### src/rtl/vga_timing_gen_if.sv
// Pixel-side bundle between the VGA timing master and its pixel/overlay clients plus the pins.
// Latency: none (wires only).
// Backpressure: none; the client answer is sampled blindly at a fixed latency.
interface vga_timing_gen_if;
    logic [15:0] pixel_data;
    logic        data_req;
    logic [9:0]  pixel_xpos;
    logic [9:0]  pixel_ypos;
    logic        frame_start;
    logic        video_hs;
    logic        video_vs;
    logic        video_de;
    logic [15:0] video_rgb;

    modport master (
        input  pixel_data,
        output data_req, pixel_xpos, pixel_ypos, frame_start,
        output video_hs, video_vs, video_de, video_rgb
    );

    modport slave (
        output pixel_data,
        input  data_req, pixel_xpos, pixel_ypos, frame_start,
        input  video_hs, video_vs, video_de, video_rgb
    );
endinterface

### src/rtl/vga_timing_gen.sv
// VGA display-timing master: sync/DE generation, pixel coordinate requests, client data alignment.
// Latency: counter to request stage 1 clk, counter to video pins PIX_LAT+2 clks.
// Backpressure: none; pixel_data is taken PIX_LAT clks after its coordinates without handshake.
module vga_timing_gen #(
    parameter int H_SYNC  = 96,
    parameter int H_BACK  = 48,
    parameter int H_DISP  = 640,
    parameter int H_FRONT = 16,
    parameter int V_SYNC  = 2,
    parameter int V_BACK  = 33,
    parameter int V_DISP  = 480,
    parameter int V_FRONT = 10,
    parameter int HS_POL  = 0,
    parameter int VS_POL  = 0,
    parameter int PIX_LAT = 1
) (
    input logic             clk,
    input logic             rst,
    vga_timing_gen_if.master vga
);
    localparam int H_TOTAL = H_SYNC + H_BACK + H_DISP + H_FRONT;
    localparam int V_TOTAL = V_SYNC + V_BACK + V_DISP + V_FRONT;
    localparam int H_START = H_SYNC + H_BACK;
    localparam int V_START = V_SYNC + V_BACK;

    // 10-bit counters cannot express longer lines/frames, and the delay line is bounded.
    generate
        if (H_TOTAL > 1024 || V_TOTAL > 1024) begin : g_total_chk
            $fatal(1, "vga_timing_gen: H_TOTAL/V_TOTAL exceed 1024");
        end
        if (PIX_LAT < 0 || PIX_LAT > 4) begin : g_lat_chk
            $fatal(1, "vga_timing_gen: PIX_LAT outside 0..4");
        end
    endgenerate

    // 11-bit window bounds so an end bound of exactly 1024 still compares correctly.
    localparam logic [10:0] H_BEG_W = 11'(H_START);
    localparam logic [10:0] H_END_W = 11'(H_START + H_DISP);
    localparam logic [10:0] V_BEG_W = 11'(V_START);
    localparam logic [10:0] V_END_W = 11'(V_START + V_DISP);
    localparam logic [9:0]  H_OFS   = 10'(H_START);
    localparam logic [9:0]  V_OFS   = 10'(V_START);
    localparam logic [9:0]  H_LAST  = 10'(H_TOTAL - 1);
    localparam logic [9:0]  V_LAST  = 10'(V_TOTAL - 1);
    localparam logic [9:0]  H_SYNC_W = 10'(H_SYNC);
    localparam logic [9:0]  V_SYNC_W = 10'(V_SYNC);
    localparam logic        HS_ACT  = (HS_POL != 0);
    localparam logic        VS_ACT  = (VS_POL != 0);

    // Bit positions of the raw flags travelling down the delay line.
    localparam int F_DE = 0;
    localparam int F_VS = 1;
    localparam int F_HS = 2;

    logic [9:0]  h_cnt_q, h_cnt_d;
    logic [9:0]  v_cnt_q, v_cnt_d;
    logic        h_act, v_act, act;
    logic [2:0]  flags;
    logic [PIX_LAT:0][2:0] sr_q, sr_d;
    logic        data_req_q, frame_start_q;
    logic [9:0]  xpos_q, xpos_d;
    logic [9:0]  ypos_q, ypos_d;
    logic        hs_q, vs_q, de_q;
    logic [15:0] rgb_q;

    // Counter advance, active-window decode and next values for request stage and delay line.
    always_comb begin
        h_cnt_d = (h_cnt_q == H_LAST) ? 10'd0 : h_cnt_q + 10'd1;
        v_cnt_d = v_cnt_q;
        if (h_cnt_q == H_LAST) begin
            v_cnt_d = (v_cnt_q == V_LAST) ? 10'd0 : v_cnt_q + 10'd1;
        end

        h_act = ({1'b0, h_cnt_q} >= H_BEG_W) && ({1'b0, h_cnt_q} < H_END_W);
        v_act = ({1'b0, v_cnt_q} >= V_BEG_W) && ({1'b0, v_cnt_q} < V_END_W);
        act   = h_act && v_act;

        xpos_d = act   ? (h_cnt_q - H_OFS) : 10'd0;
        ypos_d = v_act ? (v_cnt_q - V_OFS) : 10'd0;

        flags       = 3'b000;
        flags[F_HS] = (h_cnt_q < H_SYNC_W);
        flags[F_VS] = (v_cnt_q < V_SYNC_W);
        flags[F_DE] = act;

        sr_d    = sr_q;
        sr_d[0] = flags;
        for (int i = 1; i <= PIX_LAT; i++) begin
            sr_d[i] = sr_q[i-1];
        end
    end

    // All state: counters, request stage, flag delay line and the pin register.
    always_ff @(posedge clk or posedge rst) begin
        if (rst) begin
            h_cnt_q       <= 10'd0;
            v_cnt_q       <= 10'd0;
            data_req_q    <= 1'b0;
            frame_start_q <= 1'b0;
            xpos_q        <= 10'd0;
            ypos_q        <= 10'd0;
            sr_q          <= '0;
            hs_q          <= ~HS_ACT;
            vs_q          <= ~VS_ACT;
            de_q          <= 1'b0;
            rgb_q         <= 16'h0;
        end else begin
            h_cnt_q       <= h_cnt_d;
            v_cnt_q       <= v_cnt_d;
            data_req_q    <= act;
            frame_start_q <= (h_cnt_q == 10'd0) && (v_cnt_q == 10'd0);
            xpos_q        <= xpos_d;
            ypos_q        <= ypos_d;
            sr_q          <= sr_d;
            hs_q          <= sr_q[PIX_LAT][F_HS] ? HS_ACT : ~HS_ACT;
            vs_q          <= sr_q[PIX_LAT][F_VS] ? VS_ACT : ~VS_ACT;
            de_q          <= sr_q[PIX_LAT][F_DE];
            // Client data is only trusted inside DE; blanking is forced to black.
            rgb_q         <= sr_q[PIX_LAT][F_DE] ? vga.pixel_data : 16'h0;
        end
    end

    assign vga.data_req    = data_req_q;
    assign vga.frame_start = frame_start_q;
    assign vga.pixel_xpos  = xpos_q;
    assign vga.pixel_ypos  = ypos_q;
    assign vga.video_hs    = hs_q;
    assign vga.video_vs    = vs_q;
    assign vga.video_de    = de_q;
    assign vga.video_rgb   = rgb_q;
endmodule

### src/flat_wrapper.sv
// flat-port wrapper written by rule: the top's interface ports become plain ports
module vga_timing_gen_flat 
#(
    parameter int H_SYNC  = 96,
    parameter int H_BACK  = 48,
    parameter int H_DISP  = 640,
    parameter int H_FRONT = 16,
    parameter int V_SYNC  = 2,
    parameter int V_BACK  = 33,
    parameter int V_DISP  = 480,
    parameter int V_FRONT = 10,
    parameter int HS_POL  = 0,
    parameter int VS_POL  = 0,
    parameter int PIX_LAT = 1
)
  (clk, rst, vga_pixel_data, vga_data_req, vga_pixel_xpos, vga_pixel_ypos, vga_frame_start, vga_video_hs, vga_video_vs, vga_video_de, vga_video_rgb);
  vga_timing_gen_if vga_i ();
  input logic clk;
  input logic rst;
  input wire logic [$bits(vga_i.pixel_data)-1:0] vga_pixel_data;
  output wire logic [$bits(vga_i.data_req)-1:0] vga_data_req;
  output wire logic [$bits(vga_i.pixel_xpos)-1:0] vga_pixel_xpos;
  output wire logic [$bits(vga_i.pixel_ypos)-1:0] vga_pixel_ypos;
  output wire logic [$bits(vga_i.frame_start)-1:0] vga_frame_start;
  output wire logic [$bits(vga_i.video_hs)-1:0] vga_video_hs;
  output wire logic [$bits(vga_i.video_vs)-1:0] vga_video_vs;
  output wire logic [$bits(vga_i.video_de)-1:0] vga_video_de;
  output wire logic [$bits(vga_i.video_rgb)-1:0] vga_video_rgb;
  assign vga_i.pixel_data = vga_pixel_data;
  assign vga_data_req = vga_i.data_req;
  assign vga_pixel_xpos = vga_i.pixel_xpos;
  assign vga_pixel_ypos = vga_i.pixel_ypos;
  assign vga_frame_start = vga_i.frame_start;
  assign vga_video_hs = vga_i.video_hs;
  assign vga_video_vs = vga_i.video_vs;
  assign vga_video_de = vga_i.video_de;
  assign vga_video_rgb = vga_i.video_rgb;
  vga_timing_gen #(.H_SYNC(H_SYNC), .H_BACK(H_BACK), .H_DISP(H_DISP), .H_FRONT(H_FRONT), .V_SYNC(V_SYNC), .V_BACK(V_BACK), .V_DISP(V_DISP), .V_FRONT(V_FRONT), .HS_POL(HS_POL), .VS_POL(VS_POL), .PIX_LAT(PIX_LAT)) u_core (.clk(clk), .rst(rst), .vga(vga_i));
endmodule
### config.mk
export PLATFORM = ihp-sg13g2
export DESIGN_NAME = vga_timing_gen_flat
export DESIGN_NICKNAME = d
export VERILOG_FILES = /design/src/rtl/vga_timing_gen_if.sv /design/src/rtl/vga_timing_gen.sv /design/src/flat_wrapper.sv
export SDC_FILE = /design/constraint.sdc
export NUM_CORES = 1
export LEC_CHECK = 0
export BUFFER_PORTS_ARGS = -buffer_cell sg13g2_buf_2
export CORE_UTILIZATION = 49
export CTS_CLUSTER_DIAMETER = 30
export CTS_CLUSTER_SIZE = 7
export DETAILED_ROUTE_END_ITERATION = 10
export PLACE_DENSITY = 0.82
export SYNTH_ARGS = -nofsm -noshare
export SYNTH_HDL_FRONTEND = slang
export SYNTH_SLANG_ARGS = --single-unit
### constraint.sdc
create_clock -name clk -period 1.4 [get_ports clk]
set_input_delay 0.14 -clock clk [delete_from_list [all_inputs] [get_ports clk]]
set_output_delay 0.14 -clock clk [all_outputs]
set_load 0.02 [all_outputs]
Word-level counts from Yosys, hierarchy flattened
Index checks and enable logic that the tools add are counted.
{ "totals": {"latchBits": 0, "in_bits": 18, "register_bits": 67, "mem_bits_rw": 0, "memories": 0, "mem_bits_ro": 0, "out_inout_bits": 41} }
{ "op_classes": {"n_eq_ne": 2, "reduce_logical": 6, "shift": 0, "order_cmp": 6, "addsub": 4, "mul": 0, "muxes": 7, "n_bitwise": 0, "div_mod_pow": 0} }
{ "ops": {"columns": ["cell", "count"], "rows": [
  ["2-to-1 mux 10 bit", 4],
  ["adder 10 x 1 -> 10 bit, second input constant", 2],
  ["equality test 10 bit, second input constant", 2],
  ["zero test 10 bit", 2],
  ["< comparator 10 bit, second input constant", 2],
  ["2-to-1 mux 16 bit", 1],
  ["greater-or-equal comparator 10 x 6 -> 1 bit, second input constant", 1],
  ["greater-or-equal comparator 10 x 8 -> 1 bit, second input constant", 1],
  ["< comparator 10 x 2 -> 1 bit, second input constant", 1],
  ["< comparator 10 x 7 -> 1 bit, second input constant", 1],
  ["subtractor 10 x 6 -> 10 bit, second input constant", 1],
  ["subtractor 10 x 8 -> 10 bit, second input constant", 1],
  ["logical AND 1 bit", 4],
  ["2-to-1 mux 1 bit", 2]
]} }

Depth between registers and ports, before layout
Gate-level depths: netlist of run 1.
{ "depth": {"word_depth": 4, "ltp_mapped": 7, "ltp_nobuf": 4} }

Worst setup path after synthesis of run 1
No wires, ideal clock.
{ "synth_timing": {"path_kind": "reg2reg", "startpoint": "register u_core.h_cnt_q[5]", "endpoint": "register u_core.v_cnt_q[6]", "period_less_slack_ps": 1076, "arrival_time_ps": 953, "setup_ps": 123, "setup_slack_ps": 324, "stages_incl_launch_ff": 7, "path_cell_list": "dfrbpq_1 -> buf_16 -> nor2_2 -> nand4_1 -> buf_4 -> nor4_2 -> xor2_1"} }
{ "synth_via": {"elab_chain_cells": 1} }
{ "synth_lines": {"columns": ["element", "line", "rtl"], "rows": [
  ["start: declaration", "vga_timing_gen.sv:55", "logic [9:0] h_cnt_q, h_cnt_d;"],
  ["start signal: assignment", "vga_timing_gen.sv:108", "h_cnt_q <= h_cnt_d;"],
  ["equality test 10 bit", "vga_timing_gen.sv:70", "if (h_cnt_q == H_LAST) begin"],
  ["end signal: assignment", "vga_timing_gen.sv:109", "v_cnt_q <= v_cnt_d;"],
  ["end: declaration", "vga_timing_gen.sv:56", "logic [9:0] v_cnt_q, v_cnt_d;"]
]} }
Every way passes these cells.
A chain may end at the register's enable or synchronous reset.

Worst setup path after layout of run 1
{ "layout_timing": {"startpoint": "register u_core.h_cnt_q[2]", "endpoint": "register u_core.v_cnt_q[1]"} }
The elaborated chain is that of the path after synthesis.

==> results.md, run 1 <==
* Number of buffers inserted by post-CTS setup repair at 0
* Sequential element share of the synthesized area at 61.6%
* Worst slew slack as a fraction of its limit at 89.9%
* Synth unique cells at 34
* Metal4 demand-to-capacity share in global routing at 0.414%
* Total vias in the final route at 2305
* Initial core utilization at 51.4%
* Antenna violation net count after detailed routing at 0
* Clk_skew at 0.00522 ns
* Root buffer selected by CTS: sg13g2_buf_4
* Post-place instance area at 5650 um2
* Overall die area at 19000 um2
* Global placer's final weighted congestion at 0.562
* Clock buffer depth at 2
* Routed WL per cell at 29.0 um
* NumNets Final at 380
* Max Fanout on Critical Path at 8
* Power density relative to cell area at 629 nW/um2
* I/O Pins at 59
* Startpoint of the lowest-slack register-to-register path: u_core.h_cnt_q[2]
* DRC Markers at 0
* Die Width at 138 um
* Core Footprint at 10000 um2
* Number of pins with negative max-slew slack in the final report at 0
* Slew at the pin with the worst max-slew slack at 0.254 ns
* Clock sink count at 65
* Depth of the worst register-to-register path at 5
* Worst hold slack at 0.0891 ns
* Total design power at 4.01 mW
* Global routing usage on Metal2 at 21.6%
* Clock latency at the later pin of the worst-skew pair at 0.33 ns
* GR Layer Usage Metal3 at 11.3%
* Worst path cell trace: and4_1 > nand2_2 > buf_1 > nor3_1 > xor2_1
* Mean number of vias per cell at 6.15
* Mean cell area of the mapped netlist at 20.3 um2
* Crit. End Element: flip-flop
* Overflow left after global routing at 0
* TritonCTS clock tree: done
* Maximum Capacitance Violations at 0
* Tap cells at 0
* Post-Synthesis Cells at 255
* Worst hold-check path type: in2async
* Number of diodes at 0
* Number of max-fanout violations in the final report at 1
* Slowest stage cell, crit path: sg13g2_and4_1
* Count of endpoints failing hold in the final timing report at 0
* First-pass detailed-route iteration total at 4
* Total routed wirelength at 10.9 mm
* Setup-violating endpoint count in the final report at 0
* Quantity of I/O buffers inserted on ports at 57
* Critical setup path kind: reg2reg
* Status: complete, but fails checks
* Deepest level of the CTS H-tree at 4
* Setup slack, reg-to-reg at 0.13 ns
* Violations in the final reports: fanout limit
* Largest net degree at the start of global routing at 17
* Maximum vdd drop at 0.00638 V
* Synthesized area at 5170 um2
* Register bit total from synthesis at 65
* Number of antenna violations at the first check in global routing at 0
* Leakage Power at 284 nW
* Global-route wire length before repair at 16.6 mm
* Share of post-route cells with drive strength above 1 at 22.9%
* GRT busiest layer: Metal2
* Most common flop cell mapped by yosys: sg13g2_dfrbpq_1
* Register clock-pin slew on the reported worst setup and hold paths at 0.03 ns
* Post-synthesis net count at 273
* Global-route usage over all layers at 7.98%
* Count of routing violations after the opening detailed-route iteration at 237
* Utilization after layout at 63.5%
* Delay of the slowest cell on the worst path at 0.27 ns
* Site Rows at 26
* Number of CTS-inserted buffers at 17
* Number of global-route vias before repair at 2219
* Layout area overhead at 23.6%
* Post-cts gate resize count at 0
* HPWL after DPL at 6.52 mm
* Endpoint of the worst-slack reg-to-reg timing path: u_core.v_cnt_q[1]
* Share of the clock period used by the worst path at 90.4%
* Yosys warnings at 1
* Data arrival time at the worst-slack endpoint at 1.46 ns
* DIE HEIGHT at 138 um
* Highest achievable clock rate at 0.790 GHz
* Post-route cell area at 6380 um2
* Unrepaired setup endpoints after global routing: no
* Startpoint type of the worst setup path: flip-flop
* Critical Path RT at 1.59 ns
* Total Negative Setup Slacks at 0 ns
* Minimum period implied by the final worst setup slack at 1.27 ns
==> cells in the mapped netlist, types with 2 or more instances <==
cell type,count,area share (%)
sg13g2_dfrbpq_1,65,62
sg13g2_and2_1,23,4.0
sg13g2_nor3_1,18,3.2
sg13g2_inv_1,15,1.6
sg13g2_nand2_1,13,1.8
sg13g2_nor2_1,12,1.7
sg13g2_nand3_1,10,1.8
sg13g2_o21ai_1,10,1.8
sg13g2_xnor2_1,10,2.8
sg13g2_a21oi_1,8,1.4
sg13g2_buf_1,7,0.98
sg13g2_xor2_1,7,2.0
sg13g2_nand4_1,6,1.3
sg13g2_nor4_1,6,1.3
sg13g2_buf_4,5,1.4
sg13g2_buf_2,4,0.70
sg13g2_nor4_2,4,1.7
sg13g2_a22oi_1,3,0.63
sg13g2_nand2b_1,3,0.53
sg13g2_nand3b_1,3,0.74
sg13g2_nor2b_1,3,0.53
sg13g2_or4_1,3,0.84
sg13g2_a21o_1,2,0.49
sg13g2_and4_1,2,0.56
sg13g2_buf_16,2,1.8
sg13g2_buf_8,2,0.91
sg13g2_or2_1,2,0.35
==> where the power goes <==
| part | internal (mW) | switching, mW |
|---|---|---|
| Clock | 0.891 | 0.568 |
| Combinational | 0.0411 | 0.0397 |
| Sequential | 2.47 | 0 |
==> critical path, delay by kind of cell (launching register included) <==
family	cells	cell delay, ns
XOR/XNOR	1	0.15
flip-flops	1	0.24
AND/OR/NAND/NOR	3	0.59
buffers and inverters	1	0.15
==> cell families after synthesis <==
logic type,count (synthesis),share of synthesized area (%)
flip-flops,65,61.6
XOR/XNOR,17,4.78
AND/OR/NAND/NOR,112,21.2
other,1,0.141
multiplexers,1,0.351
AO/OA/AOI/OAI,24,4.56
buffers and inverters,35,7.34
==> layout by cell type, fill, tap and decap left out, types with 12 or more instances in the layout <==
cell type / count
sg13g2_buf_2: 61
sg13g2_dfrbpq_1: 65
sg13g2_dlygate4sd3_1: 16
sg13g2_inv_1: 29
sg13g2_buf_8: 16
sg13g2_and2_1: 23
sg13g2_nor2_1: 12
sg13g2_buf_1: 31
sg13g2_nand2_1: 13
sg13g2_nor3_1: 18
==> layout make-up <==
type                       instances  area (um2)
multi-input combinational        154        1590
clock buffer                      17         392
timing repair buffer             108        1040
fill                             437        3670
sequential                        65        3180
tie                                1        7.26
clock inverter                    15        81.6
inverter                          15        83.5
==> per-stage QoR <==
| stage | worst slack, ns | instances |
|---|---|---|
| floorplan | 0.324 | 255 |
| global placement | 0.242 | 327 |
| detailed placement | 0.182 | 327 |
| CTS | 0.150 | 375 |
| global route | 0.0345 | 375 |
| finish | 0.134 | 375 |
==> worst max path at each step <==
stage,startpoint,end,slack (ns),depth (start not counted)
2_1_floorplan,u_core.h_cnt_q[5],u_core.v_cnt_q[6],0.32,6
5_1_grt,u_core.h_cnt_q[2],u_core.v_cnt_q[1],0.03,5
3_5_place_dp,u_core.h_cnt_q[1],u_core.v_cnt_q[1],0.18,5
6_report,u_core.h_cnt_q[2],u_core.v_cnt_q[1],0.13,5
4_1_cts,u_core.h_cnt_q[1],u_core.v_cnt_q[1],0.15,5
3_3_place_gp,u_core.h_cnt_q[1],u_core.v_cnt_q[1],0.24,5
==> registers in the layout, summed over array words and instances (netlist names) <==
register,flops
u_core.vga.video_rgb,16
u_core.h_cnt_q,10
u_core.v_cnt_q,10
u_core.vga.pixel_xpos,10
u_core.vga.pixel_ypos,9
u_core.sr_d,3
u_core.sr_q,3
u_core.vga.frame_start,1
u_core.vga.video_de,1
u_core.vga.video_hs,1
u_core.vga.video_vs,1
==> metal layers <==
metal	routed length [um]	share of wire [%]
Metal5	0	0
Metal4	686	6.3
Metal3	4580	42
Metal2	5610	52
==> timing repair <==
action	in CTS	in global routing
hold endpoints to repair	16	0
setup endpoints to repair	0	0
hold buffers	16	0
(Power assumes the default switching activity.)
==> run 2: changes to the inputs <==
- CORE_UTILIZATION: 49 -> 55
- PLACE_DENSITY: 0.82 -> 0.87
- clock period: 1.4 -> 1.39 ns (I/O delays scaled with it)
==> run 2 against run 1 <==
The flow still finishes with violations (fanout limit); via count is 9.8% higher; core utilization is 6.8 points higher; final area is 0.43% higher; largest cell class unchanged; largest power group unchanged.
==> results.md, run 2 (synthesized netlist as in run 1, its figures left out) <==
* Violations in the final reports: fanout limit
* Number of instances in the placed design at 326
* Max Fanout on Critical Path at 8
* Clock sink count at 65
* Net switching power figure at 0.634 mW
* Startpoint of the lowest-slack register-to-register path: u_core.v_cnt_q[3]
* Commonest non-fill, non-tap cells in the layout: 65 x sg13g2_dfrbpq_1, 59 x sg13g2_buf_2, 34 x sg13g2_buf_1, 29 x sg13g2_inv_1, 23 x sg13g2_and2_1
* Int Power at 3.43 mW
* Quantity of I/O buffers inserted on ports at 57
* Root buffer selected by CTS: sg13g2_buf_4
* Status: complete, but fails checks
* Number of pins with negative max-slew slack in the final report at 0
* Slowest stage cell, crit path: sg13g2_dfrbpq_1
* DP Worst Slack at 0.131 ns
* Metal4 demand-to-capacity share in global routing at 0.840%
* Cell seen most often among critical-path stages: sg13g2_buf_1
* Mean number of vias per cell at 6.73
* Data arrival time at the worst-slack endpoint at 1.52 ns
* Share of the clock period used by the worst path at 94.9%
* Total routed wirelength at 12.4 mm
* Worst path cell trace: buf_1 > nand3b_1 > a22oi_1 > buf_1 > nor2_1
* Total vias in the final route at 2530
* Worst slew slack as a fraction of its limit at 88.1%
* Critical Path RT at 1.59 ns
* Number of max-fanout violations in the final report at 1
* Register clock-pin slew on the reported worst setup and hold paths at 0.03 ns
* Die Width at 132 um
* Maximum Capacitance Violations at 0
* Highest achievable clock rate at 0.758 GHz
* Number of global-route vias before repair at 2366
* First-pass detailed-route iteration total at 5
* I/O Pins at 59
* Switching portion of total power at 15.6%
* Global routing usage on Metal2 at 28.6%
* Register share of total power at 61.3%
* Core Footprint at 9120 um2
* Power density relative to cell area at 634 nW/um2
* DRC Markers at 0
* Share of post-route cells with drive strength above 1 at 23.1%
* Post-route cell area at 6410 um2
* GRT busiest layer: Metal2
* Global placer's final weighted congestion at 0.477
* Global-route usage over all layers at 10.1%
* Clk network pwr share at 36.7%
* Layout area overhead at 24.1%
* Slew at the pin with the worst max-slew slack at 0.298 ns
* Number of antenna violations at the first check in global routing at 0
* Global-route wire length before repair at 18.8 mm
* Minimum period implied by the final worst setup slack at 1.32 ns
* HPWL after DPL at 7.26 mm
* Share of total power in combinational logic at 2.0%
* Leakage Power at 230 nW
* Worst hold-check path type: in2async
* Clock buffer depth at 2
* Critical path startpoint: u_core.v_cnt_q[3]
* Overflow left after global routing at 0
* Overall die area at 17400 um2
* Clock latency at the later pin of the worst-skew pair at 0.33 ns
* Deepest level of the CTS H-tree at 4
* Count of routing violations after the opening detailed-route iteration at 299
* Number of CTS-inserted buffers at 17
* Total design power at 4.06 mW
* Commonest non-fill, non-tap cell in the layout: sg13g2_dfrbpq_1
* Fillcell total at 332
* NumNets Final at 381
* Critical setup path kind: reg2reg
* Total Negative Setup Slacks at 0 ns
* TritonCTS clock tree: done
* Clk_skew at 0.00593 ns
* Count of endpoints failing hold in the final timing report at 0
* DIE HEIGHT at 132 um
* Site Rows at 25
* Crit. End Element: flip-flop
* Delay of the slowest cell on the worst path at 0.26 ns
* Startpoint type of the worst setup path: flip-flop
* Final setup slack of the worst path at 0.0715 ns
* Routed WL per cell at 33.1 um
* GR Layer Usage Metal3 at 13.1%
* Largest net degree at the start of global routing at 17
* Number of diodes at 0
* Maximum vdd drop at 0.00586 V
* Post-place instance area at 5640 um2
* Flip-flop count of the largest register after layout at 16
* Initial core utilization at 56.7%
* Setup-violating endpoint count in the final report at 0
* Antenna violation net count after detailed routing at 0
* Tap cells at 0
* Number of standard cells in the layout, taps in and fillers out at 376
==> run 2: layer usage <==
layer | vias to the layer above | routed length [um]
Metal4 | 0 | 1050
Metal2 | 1230 | 6520
Metal3 | 157 | 4880
Metal5 | - | 0
Metal1 | 1143 | -
==> run 2: cell type report <==
class,instances,area [um2],share of cell area [%]
flip-flops and latches,65,3180,49.7
multi-input cells,154,1620,25.2
repair buffers,109,1040,16.3
clock buffers,17,392,6.11
inverters,15,83.5,1.30
clock inverters,15,81.6,1.27
tie cells,1,7.26,0.113
==> run 2: path summary, 6_finish.rpt <==
| kind | end | slack (ns) | cells past startpoint |
|---|---|---|---|
| max | u_core.vga.pixel_ypos[1] | 0.07 | 5 |
| min | u_core.vga.pixel_ypos[3] | 0.09 | 2 |
| max reg2reg | u_core.vga.pixel_ypos[1] | 0.07 | 5 |
| min reg2reg | u_core.vga.video_vs | 0.20 | 0 |
| max in group asynchronous | u_core.vga.pixel_xpos[5] | 0.84 | 4 |
| min in group clk | u_core.vga.video_vs | 0.20 | 0 |
==> run 2: worst max-delay path, delay by kind of cell (launching register included) <==
| kind | cells | cell delay (ns) |
|---|---|---|
| compound gates | 1 | 0.23 |
| buf+inv | 2 | 0.41 |
| flops | 1 | 0.26 |
| simple gates | 2 | 0.29 |
==> run 2: through the flow <==
stage | util (%) | hold WS, ns
2_1_floorplan | - | 0.184
3_3_place_gp | 61.8 | 0.185
3_5_place_dp | 61.8 | 0.186
4_1_cts | 69.9 | 0.0769
5_1_grt | 70.3 | 0.0688
6_report | 70.3 | 0.0860
==> run 2: power groups by stage <==
stage	sequential, mW	clock [mW]	combinational (mW)
6_report	2.49	1.49	0.0805
5_1_grt	2.49	1.58	0.0858
4_1_cts	2.49	1.46	0.0778
3_5_place_dp	2.52	0	0.0486
3_3_place_gp	2.52	0	0.0457
2_1_floorplan	2.52	0	0.0190
==> run 2: what timing repair did <==
action,in CTS,in global routing
setup endpoints to repair,0,15
hold endpoints to repair,16,0
setup buffers,0,2
hold buffers,16,0
gates resized for setup,0,3
